This run uses the ASAP7 PDK with modified .lib files. The gates' delay, capacitance and power values were changed, so the results differ from those of the original ASAP7. The other PDK files (.lef, .gds, wire RC) are unchanged.

--- src/rtl/sha256_pkg.sv ---
`default_nettype none
// ============================================================================
// Module      : sha256_pkg
// Description : Shared types and constants for the UART SHA-256 controller:
//               controller state encoding, block/digest geometry, ASCII
//               line-terminator codes and a nibble-to-hex-character helper.
// Revision    : 1.0 - initial release
// ============================================================================
package sha256_pkg;

  localparam int MAX_MSG_BYTES = 55;
  localparam int MSG_W         = 8 * MAX_MSG_BYTES;  // 440-bit message word
  localparam int BLOCK_W       = 512;
  localparam int DIGEST_W      = 256;

  localparam logic [7:0] ASCII_CR = 8'h0D;
  localparam logic [7:0] ASCII_LF = 8'h0A;

  typedef enum logic [2:0] {
    ST_IDLE      = 3'd0,
    ST_PAD       = 3'd1,
    ST_START     = 3'd2,
    ST_WAIT_CORE = 3'd3,
    ST_SEND      = 3'd4,
    ST_WAIT_TX   = 3'd5
  } state_e;

  // 0..9 -> '0'..'9', 10..15 -> 'a'..'f' (0x57 + 10 = 0x61 = 'a')
  function automatic logic [7:0] nib2hex(input logic [3:0] nib);
    if (nib < 4'd10) return 8'h30 + {4'h0, nib};
    else             return 8'h57 + {4'h0, nib};
  endfunction

endpackage
`default_nettype wire

--- src/rtl/sha256_ctrl_if.sv ---
`default_nettype none
// ============================================================================
// Module      : sha256_ctrl_if
// Description : Bundle of the controller's message, core and UART-TX signals.
//               master : controller view (drives core_start/core_block,
//                        tx_dv/tx_byte, busy, overrun_cnt)
//               slave  : environment view (sipo, core, UART TX)
// Parameters  : OVR_W - width of the overrun counter
// Revision    : 1.0 - initial release
// ============================================================================
interface sha256_ctrl_if
  import sha256_pkg::*;
#(
  parameter int OVR_W = 8
) ();

  logic                  msg_valid;
  logic [5:0]            byte_valid;
  logic [MSG_W-1:0]      msg_word;
  logic                  core_ready;
  logic                  core_start;
  logic [BLOCK_W-1:0]    core_block;
  logic                  core_done;
  logic [DIGEST_W-1:0]   core_digest;
  logic                  tx_active;
  logic                  tx_done;
  logic                  tx_dv;
  logic [7:0]            tx_byte;
  logic                  busy;
  logic [OVR_W-1:0]      overrun_cnt;

  modport master (
    input  msg_valid, byte_valid, msg_word,
    input  core_ready, core_done, core_digest,
    input  tx_active, tx_done,
    output core_start, core_block, tx_dv, tx_byte, busy, overrun_cnt
  );

  modport slave (
    output msg_valid, byte_valid, msg_word,
    output core_ready, core_done, core_digest,
    output tx_active, tx_done,
    input  core_start, core_block, tx_dv, tx_byte, busy, overrun_cnt
  );

endinterface
`default_nettype wire

--- src/rtl/sha256_ctrl_pad.sv ---
`default_nettype none
// ============================================================================
// Module      : sha256_pad
// Description : Combinational single-block SHA-256 padding.
//               i_msg   - message, byte i at [439-8i -: 8]
//               i_len   - length in bytes, 0..55 (already clamped)
//               o_block - message bytes, 0x80 marker, zeros, 64-bit bit length
// Revision    : 1.0 - initial release
// ============================================================================
module sha256_pad
  import sha256_pkg::*;
(
  input  wire logic [MSG_W-1:0]   i_msg,
  input  wire logic [5:0]         i_len,
  output logic      [BLOCK_W-1:0] o_block
);

  // Bytes at or beyond the length are never taken from the message, so stale
  // data left in the sipo word cannot leak into the block.
  for (genvar i = 0; i < MAX_MSG_BYTES; i++) begin : g_byte
    assign o_block[BLOCK_W-1-8*i -: 8] =
        (i_len > 6'(i))  ? i_msg[MSG_W-1-8*i -: 8] :
        (i_len == 6'(i)) ? 8'h80 : 8'h00;
  end

  // Byte 55 can only ever hold the end marker (a 55-byte message).
  assign o_block[BLOCK_W-1-8*MAX_MSG_BYTES -: 8] = (i_len == 6'd55) ? 8'h80 : 8'h00;

  // Big-endian bit length = 8 * bytes.
  assign o_block[63:0] = {55'd0, i_len, 3'b000};

endmodule
`default_nettype wire

--- src/rtl/sha256_ctrl.sv ---
`default_nettype none
// ============================================================================
// Module      : sha256_ctrl
// Description : Sequencer between the sipo byte collector, the SHA-256 core
//               and the UART transmitter. Pads one message into a block,
//               runs the core, then streams the digest out over UART TX.
//               Counts messages dropped while busy (saturating).
// Ports       : clk   - system clock
//               rst_n - asynchronous active-low reset
//               bus   - sha256_ctrl_if.master (message, core, TX, status)
// Parameters  : OVR_W - overrun counter width
// Macros      : SHA256_CTRL_HEX_EN - send the digest as lowercase ASCII hex
//               plus CR LF (66 bytes) instead of 32 raw bytes
// Revision    : 1.0 - initial release
// ============================================================================
module sha256_ctrl
  import sha256_pkg::*;
#(
  parameter int OVR_W = 8
) (
  input  wire logic      clk,
  input  wire logic      rst_n,
  sha256_ctrl_if.master  bus
);

`ifdef SHA256_CTRL_HEX_EN
  localparam logic [6:0] LAST_IDX = 7'd65;
  localparam int         SHIFT    = 4;
`else
  localparam logic [6:0] LAST_IDX = 7'd31;
  localparam int         SHIFT    = 8;
`endif

  state_e              state_q, state_d;
  logic [5:0]          len_q, len_d;
  logic [MSG_W-1:0]    msg_q, msg_d;
  logic [BLOCK_W-1:0]  block_q, block_d;
  logic [DIGEST_W-1:0] dig_q, dig_d;
  logic [6:0]          idx_q, idx_d;
  logic                core_start_q, core_start_d;
  logic                tx_dv_q, tx_dv_d;
  logic [7:0]          tx_byte_q, tx_byte_d;
  logic                busy_q, busy_d;
  logic [OVR_W-1:0]    ovr_q, ovr_d;

  logic [BLOCK_W-1:0]  w_pad_block;
  logic [7:0]          w_tx_char;

  sha256_pad u_pad (
    .i_msg   (msg_q),
    .i_len   (len_q),
    .o_block (w_pad_block)
  );

  // Character for the current index; the digest register is shifted left
  // after every sent character so its top bits are always the next payload.
  always_comb begin
`ifdef SHA256_CTRL_HEX_EN
    if (idx_q == 7'd64)      w_tx_char = ASCII_CR;
    else if (idx_q == 7'd65) w_tx_char = ASCII_LF;
    else                     w_tx_char = nib2hex(dig_q[DIGEST_W-1 -: 4]);
`else
    w_tx_char = dig_q[DIGEST_W-1 -: 8];
`endif
  end

  always_comb begin
    state_d      = state_q;
    len_d        = len_q;
    msg_d        = msg_q;
    block_d      = block_q;
    dig_d        = dig_q;
    idx_d        = idx_q;
    core_start_d = 1'b0;
    tx_dv_d      = 1'b0;
    tx_byte_d    = tx_byte_q;
    ovr_d        = ovr_q;

    if (bus.msg_valid && (state_q != ST_IDLE) && (ovr_q != {OVR_W{1'b1}}))
      ovr_d = ovr_q + 1'b1;

    case (state_q)
      ST_IDLE: begin
        if (bus.msg_valid) begin
          msg_d   = bus.msg_word;
          len_d   = (bus.byte_valid > 6'd55) ? 6'd55 : bus.byte_valid;
          state_d = ST_PAD;
        end
      end
      ST_PAD: begin
        block_d = w_pad_block;
        state_d = ST_START;
      end
      ST_START: begin
        if (bus.core_ready) begin
          core_start_d = 1'b1;
          state_d      = ST_WAIT_CORE;
        end
      end
      ST_WAIT_CORE: begin
        if (bus.core_done) begin
          dig_d   = bus.core_digest;
          idx_d   = 7'd0;
          state_d = ST_SEND;
        end
      end
      ST_SEND: begin
        if (!bus.tx_active) begin
          tx_dv_d   = 1'b1;
          tx_byte_d = w_tx_char;
          state_d   = ST_WAIT_TX;
        end
      end
      ST_WAIT_TX: begin
        if (bus.tx_done) begin
          if (idx_q == LAST_IDX) begin
            state_d = ST_IDLE;
          end else begin
            idx_d   = idx_q + 7'd1;
            dig_d   = dig_q << SHIFT;
            state_d = ST_SEND;
          end
        end
      end
      default: state_d = ST_IDLE;
    endcase

    busy_d = (state_d != ST_IDLE);
  end

  always_ff @(posedge clk or negedge rst_n) begin
    if (!rst_n) begin
      state_q      <= ST_IDLE;
      len_q        <= '0;
      msg_q        <= '0;
      block_q      <= '0;
      dig_q        <= '0;
      idx_q        <= '0;
      core_start_q <= 1'b0;
      tx_dv_q      <= 1'b0;
      tx_byte_q    <= '0;
      busy_q       <= 1'b0;
      ovr_q        <= '0;
    end else begin
      state_q      <= state_d;
      len_q        <= len_d;
      msg_q        <= msg_d;
      block_q      <= block_d;
      dig_q        <= dig_d;
      idx_q        <= idx_d;
      core_start_q <= core_start_d;
      tx_dv_q      <= tx_dv_d;
      tx_byte_q    <= tx_byte_d;
      busy_q       <= busy_d;
      ovr_q        <= ovr_d;
    end
  end

  assign bus.core_start  = core_start_q;
  assign bus.core_block  = block_q;
  assign bus.tx_dv       = tx_dv_q;
  assign bus.tx_byte     = tx_byte_q;
  assign bus.busy        = busy_q;
  assign bus.overrun_cnt = ovr_q;

endmodule
`default_nettype wire

--- src/flat_wrapper.sv ---
// flat-port wrapper written by rule: the top's interface ports become plain ports
module sha256_ctrl_flat import sha256_pkg::*;
#(
  parameter int OVR_W = 8
)
  (clk, rst_n, bus_msg_valid, bus_byte_valid, bus_msg_word, bus_core_ready, bus_core_done, bus_core_digest, bus_tx_active, bus_tx_done, bus_core_start, bus_core_block, bus_tx_dv, bus_tx_byte, bus_busy, bus_overrun_cnt);
  sha256_ctrl_if #(.OVR_W(OVR_W)) bus_i ();
  input  wire logic clk;
  input  wire logic rst_n;
  input wire logic [$bits(bus_i.msg_valid)-1:0] bus_msg_valid;
  input wire logic [$bits(bus_i.byte_valid)-1:0] bus_byte_valid;
  input wire logic [$bits(bus_i.msg_word)-1:0] bus_msg_word;
  input wire logic [$bits(bus_i.core_ready)-1:0] bus_core_ready;
  input wire logic [$bits(bus_i.core_done)-1:0] bus_core_done;
  input wire logic [$bits(bus_i.core_digest)-1:0] bus_core_digest;
  input wire logic [$bits(bus_i.tx_active)-1:0] bus_tx_active;
  input wire logic [$bits(bus_i.tx_done)-1:0] bus_tx_done;
  output wire logic [$bits(bus_i.core_start)-1:0] bus_core_start;
  output wire logic [$bits(bus_i.core_block)-1:0] bus_core_block;
  output wire logic [$bits(bus_i.tx_dv)-1:0] bus_tx_dv;
  output wire logic [$bits(bus_i.tx_byte)-1:0] bus_tx_byte;
  output wire logic [$bits(bus_i.busy)-1:0] bus_busy;
  output wire logic [$bits(bus_i.overrun_cnt)-1:0] bus_overrun_cnt;
  assign bus_i.msg_valid = bus_msg_valid;
  assign bus_i.byte_valid = bus_byte_valid;
  assign bus_i.msg_word = bus_msg_word;
  assign bus_i.core_ready = bus_core_ready;
  assign bus_i.core_done = bus_core_done;
  assign bus_i.core_digest = bus_core_digest;
  assign bus_i.tx_active = bus_tx_active;
  assign bus_i.tx_done = bus_tx_done;
  assign bus_core_start = bus_i.core_start;
  assign bus_core_block = bus_i.core_block;
  assign bus_tx_dv = bus_i.tx_dv;
  assign bus_tx_byte = bus_i.tx_byte;
  assign bus_busy = bus_i.busy;
  assign bus_overrun_cnt = bus_i.overrun_cnt;
  sha256_ctrl #(.OVR_W(OVR_W)) u_core (.clk(clk), .rst_n(rst_n), .bus(bus_i));
endmodule
--- config.mk ---
export PLATFORM = asap7
export DESIGN_NAME = sha256_ctrl_flat
export DESIGN_NICKNAME = d
export VERILOG_FILES = /design/src/rtl/sha256_pkg.sv /design/src/rtl/sha256_ctrl_if.sv /design/src/rtl/sha256_ctrl_pad.sv /design/src/rtl/sha256_ctrl.sv /design/src/flat_wrapper.sv
export SDC_FILE = /design/constraint.sdc
export NUM_CORES = 2
export LEC_CHECK = 0
export ABC_AREA = 1
export BUFFER_PORTS_ARGS = -buffer_cell BUFx2_ASAP7_75t_R
export CORE_MARGIN = 3
export CORE_UTILIZATION = 61
export CORNER = TC
export CTS_BUF_LIST = BUFx16f_ASAP7_75t_R
export DETAILED_ROUTE_END_ITERATION = 16
export PLACE_DENSITY = 0.88
export RECOVER_POWER = 25
export SYNTH_ARGS = -nofsm -noshare
export SYNTH_HDL_FRONTEND = slang
export SYNTH_SLANG_ARGS = --single-unit
export TC_NLDM_LIB_FILES = /design/modified/asap7sc7p5t_AO_RVT_TT_nldm_211120.lib /design/modified/asap7sc7p5t_INVBUF_RVT_TT_nldm_220122.lib /design/modified/asap7sc7p5t_OA_RVT_TT_nldm_211120.lib /design/modified/asap7sc7p5t_SIMPLE_RVT_TT_nldm_211120.lib /design/modified/asap7sc7p5t_SEQ_RVT_TT_nldm_220123.lib
--- constraint.sdc ---
# times in ps, capacitances in fF
create_clock -name clk -period 597 [get_ports clk]
set_clock_uncertainty 15 [all_clocks]
set_input_delay 149.25 -clock clk [delete_from_list [all_inputs] [get_ports clk]]
set_output_delay 149.25 -clock clk [all_outputs]
set_load 1 [all_outputs]
--- asap7_excerpts/config.mk ---
# Some lines of asap7/config.mk
# A value set with ?= is a default, which the design's own settings replace.
export DONT_USE_CELLS          = *x1p*_ASAP7* *xp*_ASAP7*
export DONT_USE_CELLS          += SDF* ICG*
export MIN_ROUTING_LAYER       ?= M2
export MIN_CLK_ROUTING_LAYER   ?= M4
export MAX_ROUTING_LAYER       ?= M7
--- asap7_excerpts/tech.lef ---
# Some lines of asap7/lef/asap7_tech_1x_201209.lef
LAYER M1
  TYPE ROUTING ;
  DIRECTION VERTICAL ;
  PITCH 0.036 ;
  WIDTH 0.018 ;
END M1
LAYER M2
  TYPE ROUTING ;
  DIRECTION HORIZONTAL ;
  WIDTH 0.018 ;
  PITCH 0.045 0.036 ;
END M2
LAYER M3
  TYPE ROUTING ;
  DIRECTION VERTICAL ;
  PITCH 0.036 ;
  WIDTH 0.018 ;
END M3
LAYER M4
  TYPE ROUTING ;
  DIRECTION HORIZONTAL ;
  PITCH 0.048 ;
  WIDTH 0.024 ;
END M4
LAYER M5
  TYPE ROUTING ;
  DIRECTION VERTICAL ;
  PITCH 0.048 ;
  WIDTH 0.024 ;
END M5
LAYER M6
  TYPE ROUTING ;
  DIRECTION HORIZONTAL ;
  PITCH 0.064 ;
  WIDTH 0.032 ;
END M6
LAYER M7
  TYPE ROUTING ;
  DIRECTION VERTICAL ;
  PITCH 0.064 ;
  WIDTH 0.032 ;
  TYPE ROUTING ;
  DIRECTION VERTICAL ;
END M7
# Some lines of asap7/lef/asap7sc7p5t_28_R_1x_220121a.lef
SITE asap7sc7p5t
  CLASS CORE ;
  SIZE 0.054 BY 0.270 ;
END asap7sc7p5t
--- asap7_excerpts/setRC.tcl ---
# Some lines of asap7/setRC.tcl
# kohm/um and fF/um, for estimates until the routed wires are extracted.
set_layer_rc -layer M2 -resistance 4.62311E-02 -capacitance 1.84542E-01
set_layer_rc -layer M3 -resistance 3.63251E-02 -capacitance 1.53955E-01
set_layer_rc -layer M4 -resistance 2.03083E-02 -capacitance 1.89434E-01
set_layer_rc -layer M5 -resistance 1.93005E-02 -capacitance 1.71593E-01
set_layer_rc -layer M6 -resistance 1.18619E-02 -capacitance 1.76146E-01
set_layer_rc -layer M7 -resistance 1.25311E-02 -capacitance 1.47030E-01
set_wire_rc -signal -resistance 3.23151E-02 -capacitance 1.73323E-01
set_wire_rc -clock -resistance 5.13971E-02 -capacitance 1.44549E-01
--- asap7_excerpts/modified/cells.lib ---
/* modified .lib: these are not the original PDK's values */
/* Excerpt of the modified library that the flow read. Cells: for some kinds of gate, the type with
   the most total area after synthesis. It also covers part of the worst setup path after layout.
   Some of that path's arcs have their delay table, with only the index points near the path's slews
   and loads. The other tables are samples, cut to their first index points. Units and nominal
   conditions, the same in each file, are given once. Everything else is left out. */
/* /design/modified/asap7sc7p5t_AO_RVT_TT_nldm_211120.lib (modified) */
library (asap7sc7p5t_AO_RVT_TT_nldm_211120) {
  delay_model : table_lookup;
  capacitive_load_unit (1,ff);
  leakage_power_unit : "1pW";
  time_unit : "1ps";
  voltage_unit : "1V";
  nom_voltage : 0.7;
  lu_table_template (delay_template_7x7_x1) {
    variable_1 : input_net_transition;
    variable_2 : total_output_net_capacitance;
  }
  power_lut_template (power_template_7x7_x1) {
    variable_1 : input_transition_time;
    variable_2 : total_output_net_capacitance;
  }
  cell (AO21x1_ASAP7_75t_R) {
    area : 0.08748;
    leakage_power () {
      value : 90.9998;
    }
    pin (Y) {
      direction : output;
      function : "(A1 * A2) + (B)";
      timing () {
        related_pin : "A2";
        timing_sense : positive_unate;
        timing_type : combinational;
        cell_rise (delay_template_7x7_x1) {
          index_1 ("80, 160, 320");
          index_2 ("0.72, 1.44");
          values ( \
            "32.3271, 35.916", \
            "39.9648, 43.6755", \
            "49.6567, 53.8697" \
          );
        }
      }
      internal_power () {
        related_pin : "B";
        when : "(!A1 * !A2)";
        rise_power (power_template_7x7_x1) {
          index_1 ("5, 10, 20");
          index_2 ("0.72, 1.44, 2.88");
          values ( \
            "0.158683, 0.165048, 0.170259", \
            "0.152152, 0.158157, 0.163559", \
            "0.145753, 0.150814, 0.157631" \
          );
        }
      }
    }
    pin (A1) {
      direction : input;
      capacitance : 0.695031;
      rise_capacitance : 0.695031;
      fall_capacitance : 0.684349;
    }
    pin (A2) {
      direction : input;
      capacitance : 0.712525;
      rise_capacitance : 0.712525;
      fall_capacitance : 0.712012;
    }
    pin (B) {
      direction : input;
      capacitance : 0.713421;
      rise_capacitance : 0.705637;
      fall_capacitance : 0.713421;
    }
  }
}
/* /design/modified/asap7sc7p5t_INVBUF_RVT_TT_nldm_220122.lib (modified) */
library (asap7sc7p5t_INVBUF_RVT_TT_nldm_211120) {
  lu_table_template (delay_template_7x7_x1) {
    variable_1 : input_net_transition;
    variable_2 : total_output_net_capacitance;
  }
  cell (BUFx10_ASAP7_75t_R) {
    area : 0.20412;
    pin (Y) {
      direction : output;
      function : "A";
      timing () {
        related_pin : "A";
        timing_sense : positive_unate;
        timing_type : combinational;
        cell_rise (delay_template_7x7_x1) {
          index_1 ("40, 80");
          index_2 ("92.16, 184.32");
          values ( \
            "72.2451, 112.187", \
            "81.8159, 121.75" \
          );
        }
      }
    }
    pin (A) {
      direction : input;
      capacitance : 1.26729;
      rise_capacitance : 1.26729;
      fall_capacitance : 1.26707;
    }
  }
  cell (BUFx2_ASAP7_75t_R) {
    area : 0.0729;
    leakage_power () {
      value : 92.7697;
    }
    pin (Y) {
      direction : output;
      function : "A";
    }
    pin (A) {
      direction : input;
      capacitance : 0.560993;
      rise_capacitance : 0.560993;
      fall_capacitance : 0.560941;
    }
  }
  cell (CKINVDCx14_ASAP7_75t_R) {
    area : 0.40824;
    pin (Y) {
      direction : output;
      function : "!A";
      timing () {
        related_pin : "A";
        timing_sense : negative_unate;
        timing_type : combinational;
        cell_rise (delay_template_7x7_x1) {
          index_1 ("80, 160");
          index_2 ("11.52, 23.04");
          values ( \
            "38.5167, 51.8571", \
            "51.4135, 69.7296" \
          );
        }
      }
    }
    pin (A) {
      direction : input;
      capacitance : 10.151;
      rise_capacitance : 10.1464;
      fall_capacitance : 10.151;
    }
  }
  cell (INVx1_ASAP7_75t_R) {
    area : 0.04374;
    leakage_power () {
      value : 38.8807;
    }
    pin (Y) {
      direction : output;
      function : "!A";
    }
    pin (A) {
      direction : input;
      capacitance : 0.750113;
      rise_capacitance : 0.750113;
      fall_capacitance : 0.749773;
    }
  }
}
/* /design/modified/asap7sc7p5t_OA_RVT_TT_nldm_211120.lib (modified) */
library (asap7sc7p5t_OA_RVT_TT_nldm_211120) {
  lu_table_template (delay_template_7x7_x1) {
    variable_1 : input_net_transition;
    variable_2 : total_output_net_capacitance;
  }
  cell (OAI21x1_ASAP7_75t_R) {
    area : 0.11664;
    leakage_power () {
      value : 81.2493;
    }
    pin (Y) {
      direction : output;
      function : "(!A1 * !A2) + (!B)";
      timing () {
        related_pin : "A1";
        timing_sense : negative_unate;
        timing_type : combinational;
        cell_rise (delay_template_7x7_x1) {
          index_1 ("5, 10, 20");
          index_2 ("0.72, 1.44, 2.88");
          values ( \
            "17.667, 22.5402, 32.2116", \
            "20.2611, 25.1832, 34.9156", \
            "25.6418, 30.8193, 40.5857" \
          );
        }
      }
    }
    pin (A1) {
      direction : input;
      capacitance : 1.16802;
      rise_capacitance : 1.16802;
      fall_capacitance : 1.1519;
    }
    pin (A2) {
      direction : input;
      capacitance : 1.00012;
      rise_capacitance : 1.00012;
      fall_capacitance : 1.00004;
    }
    pin (B) {
      direction : input;
      capacitance : 1.31322;
      rise_capacitance : 1.31098;
      fall_capacitance : 1.31322;
    }
  }
}
/* /design/modified/asap7sc7p5t_SIMPLE_RVT_TT_nldm_211120.lib (modified) */
library (asap7sc7p5t_SIMPLE_RVT_TT_nldm_211120) {
  lu_table_template (delay_template_7x7_x1) {
    variable_1 : input_net_transition;
    variable_2 : total_output_net_capacitance;
  }
  power_lut_template (power_template_7x7_x1) {
    variable_1 : input_transition_time;
    variable_2 : total_output_net_capacitance;
  }
  cell (AND2x2_ASAP7_75t_R) {
    area : 0.08748;
    pin (Y) {
      direction : output;
      function : "(A * B)";
      timing () {
        related_pin : "B";
        timing_sense : positive_unate;
        timing_type : combinational;
        cell_fall (delay_template_7x7_x1) {
          index_1 ("40, 80, 160");
          index_2 ("5.76, 11.52, 23.04, 46.08");
          values ( \
            "51.9083, 64.765, 89.6019, 139.104", \
            "64.5983, 77.6379, 102.661, 152.052", \
            "82.5327, 95.907, 120.904, 170.504" \
          );
        }
      }
    }
    pin (A) {
      direction : input;
      capacitance : 0.642824;
      rise_capacitance : 0.642824;
      fall_capacitance : 0.625237;
    }
    pin (B) {
      direction : input;
      capacitance : 0.700008;
      rise_capacitance : 0.699613;
      fall_capacitance : 0.700008;
    }
  }
  cell (AND3x1_ASAP7_75t_R) {
    area : 0.08748;
    leakage_power () {
      value : 64.4864;
    }
    pin (Y) {
      direction : output;
      function : "(A * B * C)";
    }
    pin (A) {
      direction : input;
      capacitance : 0.784374;
      rise_capacitance : 0.783506;
      fall_capacitance : 0.784374;
    }
    pin (B) {
      direction : input;
      capacitance : 0.73551;
      rise_capacitance : 0.73551;
      fall_capacitance : 0.719664;
    }
    pin (C) {
      direction : input;
      capacitance : 0.734546;
      rise_capacitance : 0.734546;
      fall_capacitance : 0.717238;
    }
  }
  cell (NAND2x1_ASAP7_75t_R) {
    area : 0.08748;
    leakage_power () {
      value : 65.6896;
    }
    pin (Y) {
      direction : output;
      function : "(!A) + (!B)";
    }
    pin (A) {
      direction : input;
      capacitance : 0.881263;
      rise_capacitance : 0.881263;
      fall_capacitance : 0.849034;
    }
    pin (B) {
      direction : input;
      capacitance : 0.881395;
      rise_capacitance : 0.88007;
      fall_capacitance : 0.881395;
    }
  }
  cell (NAND2x2_ASAP7_75t_R) {
    area : 0.1458;
    pin (Y) {
      direction : output;
      function : "(!A) + (!B)";
      timing () {
        related_pin : "A";
        timing_sense : negative_unate;
        timing_type : combinational;
        cell_rise (delay_template_7x7_x1) {
          index_1 ("80, 160");
          index_2 ("5.76, 11.52");
          values ( \
            "62.2617, 82.8106", \
            "85.7596, 114.353" \
          );
        }
      }
    }
    pin (A) {
      direction : input;
      capacitance : 1.71062;
      rise_capacitance : 1.71062;
      fall_capacitance : 1.64431;
    }
    pin (B) {
      direction : input;
      capacitance : 1.81517;
      rise_capacitance : 1.81394;
      fall_capacitance : 1.81517;
    }
  }
  cell (NOR2x1_ASAP7_75t_R) {
    area : 0.08748;
    leakage_power () {
      value : 48.4171;
    }
    pin (Y) {
      direction : output;
      function : "(!A * !B)";
      timing () {
        related_pin : "B";
        timing_sense : negative_unate;
        timing_type : combinational;
        cell_fall (delay_template_7x7_x1) {
          index_1 ("40, 80, 160");
          index_2 ("5.76, 11.52, 23.04");
          values ( \
            "36.7577, 55.6191, 93.4358", \
            "49.1896, 70.4139, 108.114", \
            "66.7514, 95.0394, 137.324" \
          );
        }
      }
      internal_power () {
        related_pin : "B";
        rise_power (power_template_7x7_x1) {
          index_1 ("5, 10, 20");
          index_2 ("0.72, 1.44, 2.88");
          values ( \
            "0.387738, 0.395337, 0.400797", \
            "0.375445, 0.387138, 0.390381", \
            "0.367004, 0.373235, 0.380157" \
          );
        }
      }
    }
    pin (A) {
      direction : input;
      capacitance : 1.19162;
      rise_capacitance : 1.14685;
      fall_capacitance : 1.19162;
    }
    pin (B) {
      direction : input;
      capacitance : 1.21044;
      rise_capacitance : 1.21044;
      fall_capacitance : 1.2075;
    }
  }
  cell (OR3x1_ASAP7_75t_R) {
    area : 0.08748;
    leakage_power () {
      value : 58.284;
    }
    pin (Y) {
      direction : output;
      function : "(A) + (B) + (C)";
      timing () {
        related_pin : "A";
        timing_sense : positive_unate;
        timing_type : combinational;
        cell_rise (delay_template_7x7_x1) {
          index_1 ("5, 10, 20");
          index_2 ("0.72, 1.44");
          values ( \
            "22.3519, 27.4932", \
            "25.1671, 30.2986", \
            "29.9971, 35.1411" \
          );
        }
      }
    }
    pin (A) {
      direction : input;
      capacitance : 0.66249;
      rise_capacitance : 0.66249;
      fall_capacitance : 0.660141;
    }
    pin (B) {
      direction : input;
      capacitance : 0.619429;
      rise_capacitance : 0.606752;
      fall_capacitance : 0.619429;
    }
    pin (C) {
      direction : input;
      capacitance : 0.61975;
      rise_capacitance : 0.60589;
      fall_capacitance : 0.61975;
    }
  }
  cell (TIEHIx1_ASAP7_75t_R) {
    area : 0.04374;
    leakage_power () {
      value : 0.534868;
    }
    pin (H) {
      direction : output;
      function : "1";
    }
  }
  cell (XOR2x2_ASAP7_75t_R) {
    area : 0.16038;
    leakage_power () {
      value : 172.292;
    }
    pin (Y) {
      direction : output;
      function : "(A * !B) + (!A * B)";
      timing () {
        related_pin : "A";
        timing_sense : positive_unate;
        timing_type : combinational;
        when : "!B";
        cell_rise (delay_template_7x7_x1) {
          index_1 ("5, 10, 20");
          index_2 ("1.44, 2.88, 5.76");
          values ( \
            "29.5646, 34.5786, 43.1718", \
            "31.1128, 36.1234, 44.7165", \
            "33.9835, 38.9708, 47.5339" \
          );
        }
      }
    }
    pin (A) {
      direction : input;
      capacitance : 0.920837;
      rise_capacitance : 0.839147;
      fall_capacitance : 0.920837;
    }
    pin (B) {
      direction : input;
      capacitance : 0.972031;
      rise_capacitance : 0.972031;
      fall_capacitance : 0.964337;
    }
  }
}
/* /design/modified/asap7sc7p5t_SEQ_RVT_TT_nldm_220123.lib (modified) */
library (asap7sc7p5t_SEQ_RVT_TT_nldm_220123) {
  lu_table_template (delay_template_7x7) {
    variable_1 : input_net_transition;
    variable_2 : total_output_net_capacitance;
  }
  power_lut_template (passive_power_template_7x1) {
    variable_1 : input_transition_time;
  }
  cell (DFFASRHQNx1_ASAP7_75t_R) {
    area : 0.37908;
    leakage_power () {
      value : 155.82;
    }
    pin (QN) {
      direction : output;
      function : "IQN";
      timing () {
        related_pin : "CLK";
        timing_sense : non_unate;
        timing_type : rising_edge;
        cell_fall (delay_template_7x7) {
          index_1 ("20, 40");
          index_2 ("2.88, 5.76, 11.52");
          values ( \
            "80.9829, 96.0262, 120.242", \
            "87.3308, 102.379, 126.612" \
          );
        }
      }
    }
    pin (CLK) {
      direction : input;
      capacitance : 0.615656;
      rise_capacitance : 0.615656;
      fall_capacitance : 0.613258;
      internal_power () {
        when : "(!D * !RESETN * !SETN * !QN)";
        rise_power (passive_power_template_7x1) {
          index_1 ("5, 10, 20");
          values ( \
            "0.296386, 0.29316, 0.287743" \
          );
        }
      }
    }
    pin (D) {
      direction : input;
      capacitance : 0.747033;
      rise_capacitance : 0.747033;
      fall_capacitance : 0.743144;
    }
    pin (RESETN) {
      direction : input;
      capacitance : 0.983921;
      rise_capacitance : 0.983921;
      fall_capacitance : 0.980641;
    }
    pin (SETN) {
      direction : input;
      capacitance : 1.43567;
      rise_capacitance : 1.43273;
      fall_capacitance : 1.43567;
    }
    ff (IQN,IQNN) {
      clear : "!SETN";
      clocked_on : "CLK";
      next_state : "!D";
      preset : "!RESETN";
    }
  }
}
The following results are with the modified .lib, not the original.
; ---- After elaboration in Yosys (flattened, before gate mapping)
; Index checks and enable logic that the tools add are counted.
[word_totals]
ff_bits = 1185
latch_bits = 0
ram_bits = 0
mem_bits_ro = 0
inputBits = 709
out_inout_bits = 531
wordCells = 276
memories = 0
[op_classes]
add_sub_neg = 2
mul = 0
div = 0
order_cmp = 56
n_eq_ne = 65
n_shift = 0
n_mux = 131
bitwise_logic = 1
n_reduce_logical = 10
[op_table]
columns = operator, count
row1 = two-way mux 8 bit, 111
row2 = two-way mux 256 bit, 3
row3 = case mux 256 bit (2 select lines), 1
row4 = equality test 6 bit (second input constant), 24
row5 = greater-than comparator 6 bit (second input constant), 24
row6 = equality test 6 x 5 -> 1 bit (second input constant), 16
row7 = greater-than comparator 6 x 5 -> 1 bit (second input constant), 16
row8 = equality test 6 x 4 -> 1 bit (second input constant), 8
row9 = greater-than comparator 6 x 4 -> 1 bit (second input constant), 8
row10 = equality test 6 x 3 -> 1 bit (second input constant), 4
row11 = greater-than comparator 6 x 3 -> 1 bit (second input constant), 4
row12 = two-way mux 7 bit, 3
row13 = two-way mux 3 bit, 6
row14 = case mux 3 bit (6 select lines), 1
row15 = case mux 7 bit (2 select lines), 1
row16 = equality test 6 x 2 -> 1 bit (second input constant), 2
row17 = greater-than comparator 6 x 1 -> 1 bit (second input constant), 2
row18 = greater-than comparator 6 x 2 -> 1 bit (second input constant), 2
row19 = adder 8 x 1 -> 8 bit (second input constant), 1
row20 = != test 8 bit (second input constant), 1
row21 = adder 7 x 1 -> 7 bit (second input constant), 1
row22 = equality test 7 x 5 -> 1 bit (second input constant), 1
row23 = equality test 3 x 2 -> 1 bit (second input constant), 2
row24 = equality test 3 bit (second input constant), 2
row25 = 13 further kinds, 21

; ---- Longest topological paths before layout
[logic_depth]
ltp_word = 5
depth_mapped = 11
mapped_depth_nobuf = 7

; ---- By module
; Synthesis repeated with hierarchy kept, for this count alone.
[hier_totals]
cells_unflattened = 6873
hier_area_um2 = 907.488
[modules_own_cells]
columns = module, n_inst, cells_each, area_each_um2, seq_area_each_um2
row1 = sha256_ctrl, 1, 5978, 833.684, 471.196
row2 = sha256_pad, 1, 895, 73.804, 0.000

; ---- Least setup slack after synthesis
; OpenSTA, ideal clock, no wires.
[synth_timing]
path_type = input to register
start = input port bus_core_done
end = register u_core.dig_q[100]
setup_ps = 26.0
arrival_ps = 379.1
required_time_ps = 556.0
slack_ps = 176.9
cell_stages = 9
path_buffers = 3
cell_sequence = INVx1 NAND3x1 NAND2x2 INVx2 BUFx3 BUFx6f BUFx2 AOI21x1 NOR2x1
[synth_via]
elab_chain_len = 2
[synth_lines]
columns = element, line
row1 = start: declaration, flat_wrapper.sv:14  ; input wire logic [$bits(bus_i.core_done)-1:0] bus_core_done;
row2 = != test 2 bit (no source line), --
row3 = AND reduction 4 bit (no source line), --
row4 = end signal: assignment, sha256_ctrl.sv:149  ; dig_q <= dig_d;
row5 = end: declaration, sha256_ctrl.sv:38  ; logic [DIGEST_W-1:0] dig_q, dig_d;
; No other way between the ends.
; A chain may end at the register's enable or synchronous reset.

; ---- Worst setup path after layout
[layout_timing]
start = register u_core.state_q[0]
end = register u_core.msg_q[338]
[layout_via]
elab_chain_len = 2
[layout_lines]
columns = element, line
row1 = start: declaration, sha256_ctrl.sv:34  ; state_e state_q, state_d;
row2 = start signal: assignment, sha256_ctrl.sv:145  ; state_q <= state_d;
row3 = zero test 3 bit, sha256_ctrl.sv:82  ; case (state_q)
row4 = AND reduction 2 bit (no source line), --
row5 = end signal: assignment, sha256_ctrl.sv:147  ; msg_q <= msg_d;
row6 = end: declaration, sha256_ctrl.sv:36  ; logic [MSG_W-1:0] msg_q, msg_d;
; No other way between the ends.

; ---- Cells and area after synthesis, for the excerpt's cell types
[synth_cells_by_type]
columns = cell_type, count, area_um2
row1 = DFFASRHQNx1, 1178, 446.556
row2 = NOR2x1, 1207, 105.588
row3 = AO21x1, 841, 73.571
row4 = INVx1, 1013, 44.309
row5 = BUFx2, 411, 29.962
row6 = AND3x1, 302, 26.419
row7 = OAI21x1, 47, 5.482
row8 = NAND2x1, 44, 3.849
row9 = AND2x2, 34, 2.974
row10 = OR3x1, 23, 2.012
row11 = NAND2x2, 8, 1.166
row12 = XOR2x2, 2, 0.321
row13 = TIEHIx1, 1, 0.044
row14 = other types (20), 705, 86.197
row15 = total, 5816, 828.450

; ---- Slew, load and delay along the final worst setup path
; Loads are pin plus wire capacitance. Wire resistance can move a delay away from a plain table lookup.
[layout_launch]
path_type = register to register
launch_clock_arrival_ps = 98.2
[layout_arcs]
columns = cell_type, pins, edge_in_out, input_wire_delay_ps, input_slew_ps, load_cap_fF, arc_delay_ps
row1 = DFFASRHQNx1, CLK->QN, rise->fall, 0.0, 20.6, 8.79, 108.7
row2 = NAND2x2, A->Y, fall->rise, 0.5, 88.7, 6.08, 65.8
row3 = NOR2x1, B->Y, rise->fall, 0.5, 72.5, 7.24, 51.3
row4 = AND2x2, B->Y, fall->fall, 1.0, 71.8, 16.54, 85.1
row5 = CKINVDCx14, A->Y, fall->rise, 1.1, 85.1, 10.08, 36.8
row6 = BUFx10, A->Y, rise->rise, 2.9, 44.8, 106.31, 48.9
row7 = AO21x1, A2->Y, rise->rise, 96.0, 307.0, 1.05, 50.7
[layout_path_end]
arrival_ps = 647.7
required_time_ps = 653.8
slack_ps = 6.1

The following results are with the modified .lib, not the original.
==> out/metrics.cfg <==
[setup_path]
crit_family=simple AND/OR/NAND/NOR gates
crit_slowest_cell=DFFASRHQNx1
path_class=reg2reg
crit_buf_inv=2
max_stage_delay_ps=109
start_kind=flop
cp_max_fo=110
cp_data_arrival_time_ps=648
worstPathRequired_ps=654
endpoint_kind=flop
crit_path_cell_trace=NAND2x2, NOR2x1, AND2x2, CKINVDCx14, BUFx10, AO21x1

[final_layout]
drive_gt1_share_pct=18.5
final_area_um2=991
fill_cells=6073
multiInputGateArea_um2=304
finalNetCount=8694
n_antenna_cell=0
syn2layout_area_growth_pct=19.6
ff_latch_area_um2=447

[cts]
clkLatencyLatePin_ps=102
clk_pin_slew_ps=27
clock-sinks=1178
cts_resized=0
cts_made_buffers=67
ctsHoldBuffers=0
htreeDepth=3
cts_buffer_depth=3
root_buffer=BUFx16f
cts_tree=built
post-cts-setup-buffer-count=0

[synthesis]
yosysWarnings=1
avgSynthCellArea_um2=0.142
synth_area_leaders=DFFASRHQNx1, NOR2x1, AO21x1, INVx1, AOI21x1
synth_cell_types=33
synth_top_area_share_pct=53.9
syn_inst=5816
synthesis.area_um2=828
seq_area_frac_synth_pct=53.9
synth_top_area_cell=DFFASRHQNx1
ys_seq_elements=1178

[die]
core-area_um2=1340
ios=1240
die_y_um=42.9
die_w_um=42.9
die_area_um2=1840
start_util_pct=61.7
row_count=135

[routing]
viasPerCell=7.52
wl_um=26200
drt-m2-wl_um=6340
drtPass1Iterations=5
avgRoutedWirePerCell_um=3.12
wl_m3_um=11400
drc=0
vias=62915
highest_layer=M7
ant_nets=0
dr_wl_m4_um=6140
drt_iter0_markers=2131

[sta]
period_needed_ps=591
tightest_slew_ps=733
tns_ps=0
clock.fmax_mhz=1690
maxSlewHeadroom_pct=-129
hold_violations=0
min_period_over_period_pct=99.0
setup_violations=0
rsz0062_at_grt=no
drv_slew=679

[grt]
grt_pass1_wl_um=36900
grt_max_degree=126
first_global_vias=55483
gr-total-overflow=0
grt_usage_pct=16.4

[status]
violations=capacitance limit, slew limit
status=finished, violations left

[pwr]
ir_drop_v=0.00652
cellPowerDensity_nw_per_um2=14200
power_leakage_uw=0.405

[place]
place_area_um2=963
port-buffer-count=1174
place_congestion=0.625
dp_hpwl_um=20400

[hold_path]
hold_class=in2reg

[run]
cap_viol_max_count=3

cell type report:
type	count	area share (%)
tap	338	0.995
clock buffer	76	2.46
sequential	1178	45.1
timing repair buffer	1300	10.3
multi-input combinational	3175	30.7
clock inverter	41	0.396
tie	1243	5.49
inverter	1020	4.56
worst reg2reg max path, stage by stage (launching register included):
cell and delay [ps]:
DFFASRHQNx1 109, NAND2x2 66, NOR2x1 52, AND2x2 86
CKINVDCx14 38, BUFx10 52, AO21x1 147
power by group:
part | switching, uW | internal, uW | leakage (uW)
clock | 1020 | 1460 | 0.0288
combinational | 3550 | 3190 | 0.270
sequential | 726 | 4130 | 0.106
synth_stat cells:
cell / number
NOR2x1: 1207
DFFASRHQNx1: 1178
INVx1: 1013
AO21x1: 841
BUFx2: 411
AND3x1: 302
AOI21x1: 297
AO22x1: 194
AO32x1: 103
OAI21x1: 47
NAND2x1: 44
AND2x2: 34
BUFx3: 27
AOI22x1: 24
OR3x1: 23
NOR3x1: 14
OA21x2: 12
NAND2x2: 8
AO31x2: 7
OAI22x1: 7
INVx2: 4
NAND3x1: 3
OR2x2: 3
AND2x4: 2
BUFx4f: 2
XOR2x2: 2
BUFx6f: 1
INVx3: 1
INVx4: 1
INVx5: 1
NOR2x2: 1
TIEHIx1: 1
TIELOx1: 1
through the flow:
| stage | worst slack [ps] | power [uW] | util (%) | instances | hold WS, ps |
|---|---|---|---|---|---|
| finish | 6.10 | 14100 | 73.8 | 8371 | 48.3 |
| global placement | 76.5 | 11400 | 71.7 | 8251 | 51.9 |
| global route | 18.1 | 14400 | 73.8 | 8371 | 44.9 |
| CTS | 66.9 | 14000 | 73.8 | 8368 | 26.0 |
| detailed placement | 69.7 | 11500 | 71.7 | 8251 | 52.1 |
| floorplan | 177 | 10100 | - | 7057 | 50.1 |
worst paths after layout:
check	from	to	slack, ps	depth (start not counted)
worst max-delay path	u_core.state_q[0]$_DFF_PN0_	u_core.msg_q[338]$_DFFE_PN0P_	6	6
worst min-delay path	bus_msg_word[134]	u_core.msg_q[134]$_DFFE_PN0P_	48	2
worst max register to register	u_core.state_q[0]$_DFF_PN0_	u_core.msg_q[338]$_DFFE_PN0P_	6	6
worst min register to register	u_core.bus.core_block[143]$_DFFE_PN0P_	u_core.bus.core_block[143]$_DFFE_PN0P_	52	1
max in group asynchronous	rst_n	u_core.msg_q[94]$_DFFE_PN0P_	24	2
min in group asynchronous	rst_n	u_core.bus.core_block[363]$_DFFE_PN0P_	97	1
flip-flops by register name, indices dropped and copies added (netlist names):
name,cells
u_core.bus.busy,1
u_core.bus.overrun_cnt,8
u_core.bus.tx_dv,1
u_core.len_q,6
u_core.bus.tx_byte,8
u_core.idx_q,7
u_core.dig_q,256
u_core.msg_q,440
u_core.state_q,3
u_core.bus.core_block,447
u_core.bus.core_start,1
placed cells by master (no fill, tap or decap), types with 34 or more instances in the layout:
| master | count |
|---|---|
| AND2x2 | 34 |
| AND3x1 | 302 |
| AO21x1 | 840 |
| AO22x1 | 194 |
| AO32x1 | 103 |
| AOI21x1 | 297 |
| BUFx16f | 76 |
| BUFx2 | 1195 |
| BUFx3 | 50 |
| BUFx6f | 34 |
| DFFASRHQNx1 | 1178 |
| INVx1 | 1025 |
| NAND2x1 | 42 |
| NOR2x1 | 1207 |
| OAI21x1 | 47 |
| TIEHIx1 | 1178 |
| TIELOx1 | 65 |
kinds of logic after synthesis:
| kind of cell | Yosys count | synth area share (%) |
|---|---|---|
| and+or+nand+nor | 1641 | 17.6 |
| xor gates and xnor gates | 2 | 0.0387 |
| other | 2 | 0.0106 |
| DFF | 1178 | 53.9 |
| buffers and inverters | 1461 | 9.36 |
| AOI/OAI and AO/OA | 1532 | 19.1 |
routing by layer:
layer / vias to the layer above / track usage [%]
M3: 7063 / 29.9
M4: 1090 / 12.0
M7: - / 0
M6: 8 / 0.0526
M5: 14 / 8.03
M1: 21438 / -
M2: 33302 / 32.3
(Power assumes the default switching activity.)
